<file path="src/rtl/traffic_phase_controller.sv">
// traffic_phase_controller: rotating NUM_PHASES-approach signal controller
// with per-phase green times, a one-shot sensor green extension and an
// optional pedestrian walk interval (present only when TRAFFIC_WALK_EN is defined).
// Latency: async inputs take 2 clk to sync; edges act on the 3rd clk.
// State changes show on the clk edge after the expiring tick.
// Backpressure: none; lamps and status are always driven from registered state.
// Ports: clk/Reset (sync, active-high); Sensor, Walk_Request, Reprogram (async).
// Time_Parameter_Selector/Phase_Select/Time_Value form the programming word.
// Green/Yellow/Red/Walk are the lamp drives.
// Phase/Remaining report the served approach and the seconds left.
module traffic_phase_controller #(
  parameter int NUM_PHASES = 4,
  parameter int TIME_W     = 4,
  parameter int CLK_DIV    = 100000000,
  parameter int DEF_GREEN  = 6,
  parameter int DEF_YELLOW = 2,
  parameter int DEF_EXT    = 3,
  parameter int DEF_WALK   = 3
) (
  input  logic                          clk,
  input  logic                          Reset,
  input  logic [NUM_PHASES-1:0]         Sensor,
  input  logic                          Walk_Request,
  input  logic                          Reprogram,
  input  logic [1:0]                    Time_Parameter_Selector,
  input  logic [$clog2(NUM_PHASES)-1:0] Phase_Select,
  input  logic [TIME_W-1:0]             Time_Value,
  output logic [NUM_PHASES-1:0]         Green,
  output logic [NUM_PHASES-1:0]         Yellow,
  output logic [NUM_PHASES-1:0]         Red,
  output logic                          Walk,
  output logic [$clog2(NUM_PHASES)-1:0] Phase,
  output logic [TIME_W-1:0]             Remaining
);
  localparam int PW = $clog2(NUM_PHASES);
  localparam int DW = $clog2(CLK_DIV);
  localparam logic [PW-1:0]     LAST_PHASE = PW'(NUM_PHASES - 1);
  localparam logic [DW-1:0]     DIV_MAX    = DW'(CLK_DIV - 1);
  localparam logic [TIME_W-1:0] ONE        = TIME_W'(1);

  typedef enum logic [1:0] {S_GREEN, S_YELLOW, S_ALLRED, S_WALK} state_t;

  state_t                state_q, state_d;
  logic [PW-1:0]         phase_q, phase_d, next_phase;
  logic [TIME_W-1:0]     rem_q, load_val, walk_time;
  logic [DW-1:0]         div_q;
  logic                  ext_used_q;
  logic [NUM_PHASES-1:0] sens_s1_q, sens_s2_q;
  logic [2:0]            rp_q;  // [0] first flop, [1] synced, [2] synced delayed
  logic                  rp_rise, walk_pend, enter, tick, expire, ext_take;

  logic [TIME_W-1:0]     green_q [NUM_PHASES];
  logic [TIME_W-1:0]     yellow_q, ext_q;

  // Zero on the programming bus means "restore the reset default".
  function automatic logic [TIME_W-1:0] pick(input logic [TIME_W-1:0] val,
                                             input logic [TIME_W-1:0] def);
    return (val == '0) ? def : val;
  endfunction

  // Input synchronisers
  always_ff @(posedge clk) begin
    if (Reset) begin
      sens_s1_q <= '0;
      sens_s2_q <= '0;
      rp_q      <= '0;
    end else begin
      sens_s1_q <= Sensor;
      sens_s2_q <= sens_s1_q;
      rp_q      <= {rp_q[1:0], Reprogram};
    end
  end

  assign rp_rise = rp_q[1] & ~rp_q[2];

`ifdef TRAFFIC_WALK_EN
  logic [2:0]        wr_q;
  logic              walk_rise, walk_latch_q;
  logic [TIME_W-1:0] walk_q;

  always_ff @(posedge clk) begin
    if (Reset) begin
      wr_q <= '0;
    end else begin
      wr_q <= {wr_q[1:0], Walk_Request};
    end
  end

  assign walk_rise = wr_q[1] & ~wr_q[2];

  // A new press wins over the clear, so a request arriving as WALK starts
  // is kept for the following round instead of being swallowed.
  always_ff @(posedge clk) begin
    if (Reset) begin
      walk_latch_q <= 1'b0;
    end else if (walk_rise) begin
      walk_latch_q <= 1'b1;
    end else if (enter && state_d == S_WALK) begin
      walk_latch_q <= 1'b0;
    end
  end

  assign walk_pend = walk_latch_q;
  assign walk_time = walk_q;
`else
  logic walk_unused;
  assign walk_unused = Walk_Request;
  assign walk_pend   = 1'b0;
  assign walk_time   = ONE;
`endif

  // Timing register file; a write never disturbs a state already loaded.
  always_ff @(posedge clk) begin
    if (Reset) begin
      for (int i = 0; i < NUM_PHASES; i++) green_q[i] <= TIME_W'(DEF_GREEN);
      yellow_q <= TIME_W'(DEF_YELLOW);
      ext_q    <= TIME_W'(DEF_EXT);
`ifdef TRAFFIC_WALK_EN
      walk_q   <= TIME_W'(DEF_WALK);
`endif
    end else if (rp_rise) begin
      case (Time_Parameter_Selector)
        2'b00: begin
          for (int i = 0; i < NUM_PHASES; i++) begin
            if (Phase_Select == PW'(i)) green_q[i] <= pick(Time_Value, TIME_W'(DEF_GREEN));
          end
        end
        2'b01: yellow_q <= pick(Time_Value, TIME_W'(DEF_YELLOW));
        2'b10: ext_q    <= pick(Time_Value, TIME_W'(DEF_EXT));
        2'b11: begin
`ifdef TRAFFIC_WALK_EN
          walk_q <= pick(Time_Value, TIME_W'(DEF_WALK));
`endif
        end
      endcase
    end
  end

  assign tick       = (div_q == DIV_MAX);
  assign expire     = tick && (rem_q == ONE);
  assign ext_take   = (state_q == S_GREEN) && expire && sens_s2_q[phase_q] && !ext_used_q;
  assign next_phase = (phase_q == LAST_PHASE) ? '0 : phase_q + PW'(1);
  assign enter      = (state_d != state_q);

  // FSM state register
  always_ff @(posedge clk) begin
    if (Reset) begin
      state_q <= S_ALLRED;
    end else begin
      state_q <= state_d;
    end
  end

  // FSM next-state logic
  always_comb begin
    state_d = state_q;
    phase_d = phase_q;
    if (expire) begin
      case (state_q)
        S_GREEN:  if (!ext_take) state_d = S_YELLOW;
        S_YELLOW: state_d = S_ALLRED;
        S_ALLRED: begin
          phase_d = next_phase;
          state_d = (walk_pend && next_phase == '0) ? S_WALK : S_GREEN;
        end
        default:  state_d = S_GREEN;
      endcase
    end
  end

  // Duration loaded on entry to the next state; reads the pre-write register.
  always_comb begin
    case (state_d)
      S_GREEN:  load_val = green_q[phase_d];
      S_YELLOW: load_val = yellow_q;
      S_ALLRED: load_val = ONE;
      default:  load_val = walk_time;
    endcase
  end

  // Phase, countdown and divider. Restarting the divider on every load makes
  // each state last exactly N whole ticks.
  always_ff @(posedge clk) begin
    if (Reset) begin
      phase_q    <= LAST_PHASE;
      rem_q      <= ONE;
      div_q      <= '0;
      ext_used_q <= 1'b0;
    end else begin
      phase_q <= phase_d;
      if (enter) begin
        rem_q <= load_val;
        div_q <= '0;
      end else if (ext_take) begin
        rem_q <= ext_q;
        div_q <= '0;
      end else if (tick) begin
        rem_q <= rem_q - ONE;
        div_q <= '0;
      end else begin
        div_q <= div_q + DW'(1);
      end
      if (enter && state_d == S_GREEN) begin
        ext_used_q <= 1'b0;
      end else if (ext_take) begin
        ext_used_q <= 1'b1;
      end
    end
  end

  // FSM outputs
  always_comb begin
    Green  = '0;
    Yellow = '0;
    Walk   = 1'b0;
    case (state_q)
      S_GREEN:  Green[phase_q]  = 1'b1;
      S_YELLOW: Yellow[phase_q] = 1'b1;
`ifdef TRAFFIC_WALK_EN
      S_WALK:   Walk = 1'b1;
`endif
      default:  ;
    endcase
    Red = ~(Green | Yellow);
  end

  assign Phase     = phase_q;
  assign Remaining = rem_q;

endmodule

</file>
<file path="config.mk">
export PLATFORM = ihp-sg13g2
export DESIGN_NAME = traffic_phase_controller
export DESIGN_NICKNAME = d
export VERILOG_FILES = /design/src/rtl/traffic_phase_controller.sv
export SDC_FILE = /design/constraint.sdc
export NUM_CORES = 1
export LEC_CHECK = 0
export BUFFER_PORTS_ARGS = -buffer_cell sg13g2_buf_2
export CAP_MARGIN = 20
export CORE_ASPECT_RATIO = 0.9
export CORE_MARGIN = 22
export CORE_UTILIZATION = 55
export CTS_CLUSTER_SIZE = 6
export DETAILED_ROUTE_END_ITERATION = 12
export GPL_TIMING_DRIVEN = 0
export PLACE_DENSITY = 0.77
export SLEW_MARGIN = 25
export SYNTH_ARGS = -nofsm -noshare
export SYNTH_HDL_FRONTEND = slang
export SYNTH_SLANG_ARGS = --single-unit
</file>
<file path="constraint.sdc">
create_clock -name clk -period 3.3 [get_ports clk]
set_input_delay 0.66 -clock clk [delete_from_list [all_inputs] [get_ports clk]]
set_output_delay 0.66 -clock clk [all_outputs]
set_load 0.005 [all_outputs]
</file>
==> impl_metrics.tcl <==
set metrics [dict create \
    initial_core_util_pct 55.7 \
    cpLargestDelayFamily "simple AND/OR/NAND/NOR gates" \
    ir_worst_vdd_mv 2.08 \
    final_cell_area_um2 7760 \
    cts_max_level 4 \
    fp.dieArea_um2 23200 \
    combPwrFrac_pct 2.6 \
    holdCritPathClass "flip-flop to flip-flop" \
    cp.arrival_ns 2.60 \
    wl_metal2_um 6040 \
    wirelength_um 10800 \
    place_congestion 0.481 \
    die_w_um 158 \
    cp_slowest_cell "nand4_1" \
    wl_metal3_um 4550 \
    drive_above_1_share_pct 10.3 \
    crit_required_ns 3.51 \
    violations "max-fanout violations" \
    hold_viol 0 \
    p_total_mw 1.81 \
    grt_overflow 0 \
    end_kind "flip-flop" \
    fin_crit_ns 2.39 \
    setup_viol 0 \
    whs_ns 0.257 \
    status "finished with violations" \
    cp-startpoint "div_q[1]$_SDFF_PP0_" \
    cts_buffers 17 \
    path_buf_inv 2 \
    areaGrowthSynthToFinish_pct 20.1 \
    path_cells "nand4_1, or4_1, nor4_1, xnor2_1, buf_2, buf_1, mux2_1, a22oi_1, a21o_1, a21oi_2" \
    clock-root-buffer "buf_4" \
    swShare_pct 14.8 \
    cts_setup_buffers 0 \
    min_from "sens_s1_q[2]$_SDFF_PP0_" \
    synthCells 377 \
    hold_buffers 0 \
    synthTopCellsByArea "dfrbpq_1 54%, nor2_1 6.1%, mux2_1 4.5%" \
    ys.flop_type "dfrbpq_1" \
    die_h_um 147 \
    synth_cell_types 30 \
    final_nets 523 \
    taps 0 \
    first_pass_iters 4 \
    syn-cell-area_um2 6460 \
    cts_resized 0 \
    fp.coreArea_um2 11600 \
    reg2reg_from "div_q[1]$_SDFF_PP0_" \
    drt-initial-drc-count 116 \
    cts.sinks 71 \
    dp_hpwl_um 8360 \
    postSynthAreaPerCell_um2 17.1 \
    crit_path_max_fanout 8 \
    yosysTopAreaCellShare_pct 53.8 \
    switchingPower_mw 0.267 \
    port_buffers 30 \
    slew_viol_final 0 \
    worstSetupPathType "flip-flop to flip-flop" \
    max-cap-violations 0 \
    vias 2768 \
    period_share_pct 72.5 \
    drcViolationCount 0 \
    clk_latency_ns 0.33 \
    ant_nets 0 \
    fanout_violations 1 \
    place_area_um2 7320 \
    slowest_delay_ns 0.35 \
    cts_tree "done" \
    ys_seq_area_share_pct 53.8 \
    tightest_slew_ns 0.374 \
    diodes 0 \
    vias_per_cell 5.39 \
    clkPwrFrac_pct 33.5 \
    wl_metal4_um 150 \
    seq_power_share_pct 63.9 \
    skew_ns 0.00462 \
    grt_pass1_vias 2842 \
    p_int_mw 1.54 \
    cp-start-kind "flip-flop" \
    ys_ff_latch 71 \
    fillers 579 \
    grt_setup_unrepaired "false" \
    finalSetupTns_ns 0 \
    cts.path.max_buffers 2 \
    synth_area_leader_cell "dfrbpq_1" \
    grt_pass1_wl_um 17200 \
    pin_count 35 \
    power_density_nw_per_um2 233 \
    timing.fmax_mhz 418 \
    detail_route.wl_per_cell_um 20.9 \
    antenna_found_initial 0 \
    p_leak_nw 274 \
    max-slew-margin-rel_pct 85.1 \
    path_clk_slew_ns 0.03 \
    grt_max_degree 17 \
    ys_warn_count 1 \
    grt_use_total_pct 6.63 \
    rows 27 \
]
==> synthesized netlist by cell type, types with 13 or more instances <==
cell and instances:
dfrbpq_1 71, nor2_1 54, nand2_1 32, nand3_1 21, nor2b_1 18, buf_1 17
mux2_1 16, xnor2_1 16, a21oi_1 14, nor3_1 14, o21ai_1 14, inv_1 13
nand2b_1 13, xor2_1 13
==> final timing paths <==
kind | endpoint | slack (ns) | cells after the start
worst max-delay path | Remaining[2]$_SDFFE_PP0P_ | 0.91 | 10
worst min-delay path | sens_s2_q[2]$_SDFF_PP0_ | 0.26 | 1
worst max register to register | Remaining[2]$_SDFFE_PP0P_ | 0.91 | 10
worst min register to register | sens_s2_q[2]$_SDFF_PP0_ | 0.26 | 1
==> sequential cells by signal, summed over array words and instances (netlist names) <==
signal      count
rp_q            3
Remaining       4
state_q         2
sens_s1_q       4
ext_used_q      1
sens_s2_q       4
Phase           2
ext_q           4
div_q          27
yellow_q        4
green_q        16
==> per-layer routing <==
layer   GRT usage, %  part of all wire (%)
Metal5             0                  0.10
Metal3          10.7                    42
Metal2          16.4                    56
Metal4             0                   1.4
==> worst reg2reg max path: cells and delay by family (launching register included) <==
family          cells  stage delay, ns
xor+xnor            1            0.21
simple gates        3            0.96
mux                 1            0.23
compound gates      3            0.30
buf+inv             2            0.36
flops               1            0.22
==> cell type report <==
| class | instances | area, um^2 | share of cell area (%) |
|---|---|---|---|
| sequential | 71 | 3480 | 44.8 |
| multi-input combinational | 273 | 2770 | 35.6 |
| tie | 72 | 523 | 6.73 |
| clock buffer | 17 | 392 | 5.05 |
| timing repair buffer | 41 | 352 | 4.53 |
| buffer | 18 | 132 | 1.71 |
| inverter | 13 | 70.8 | 0.911 |
| clock inverter | 9 | 49.0 | 0.631 |
==> logic make-up (layout without fill, tap and decap cells) <==
group	Yosys count	after routing	synth area share, %
other cells	2	72	0.225
xor+xnor	29	29	6.51
mux	17	17	5.08
compound gates	39	39	6.03
buf+inv	31	98	3.14
flops	71	71	53.8
simple gates	188	188	25.2
==> per-stage QoR <==
step                      cells  setup WS [ns]  utilization (%)
after floorplan             447           1.60                -
after global placement      477           1.16             62.4
after detailed placement    488          0.986             63.1
after CTS                   514          0.963             66.9
after global routing        514          0.821             66.9
final                       514          0.909             66.9
==> power groups by stage <==
stage          Combinational (mW)  Sequential, mW  Clock, mW
5_1_grt                    0.0525            1.15      0.653
6_report                   0.0466            1.15      0.605
3_5_place_dp               0.0446            1.17          0
2_1_floorplan              0.0286            1.16          0
4_1_cts                    0.0448            1.15      0.618
3_3_place_gp               0.0409            1.16          0
==> placed cells by master (no fill, tap or decap), types with 4 or more instances in the layout <==
master / instances
buf_8: 16
mux2_1: 16
buf_2: 31
tiehi: 71
inv_1: 22
a22oi_1: 5
and2_1: 11
buf_1: 28
nand3_1: 21
nor2_1: 54
o21ai_1: 14
a21oi_1: 14
xor2_1: 13
xnor2_1: 16
nand4_1: 8
dfrbpq_1: 71
or4_1: 5
or2_1: 4
nand2b_1: 13
nor3_1: 14
nand2_1: 32
nor2b_1: 18
No activity file was read; power rests on OpenSTA's default activity.
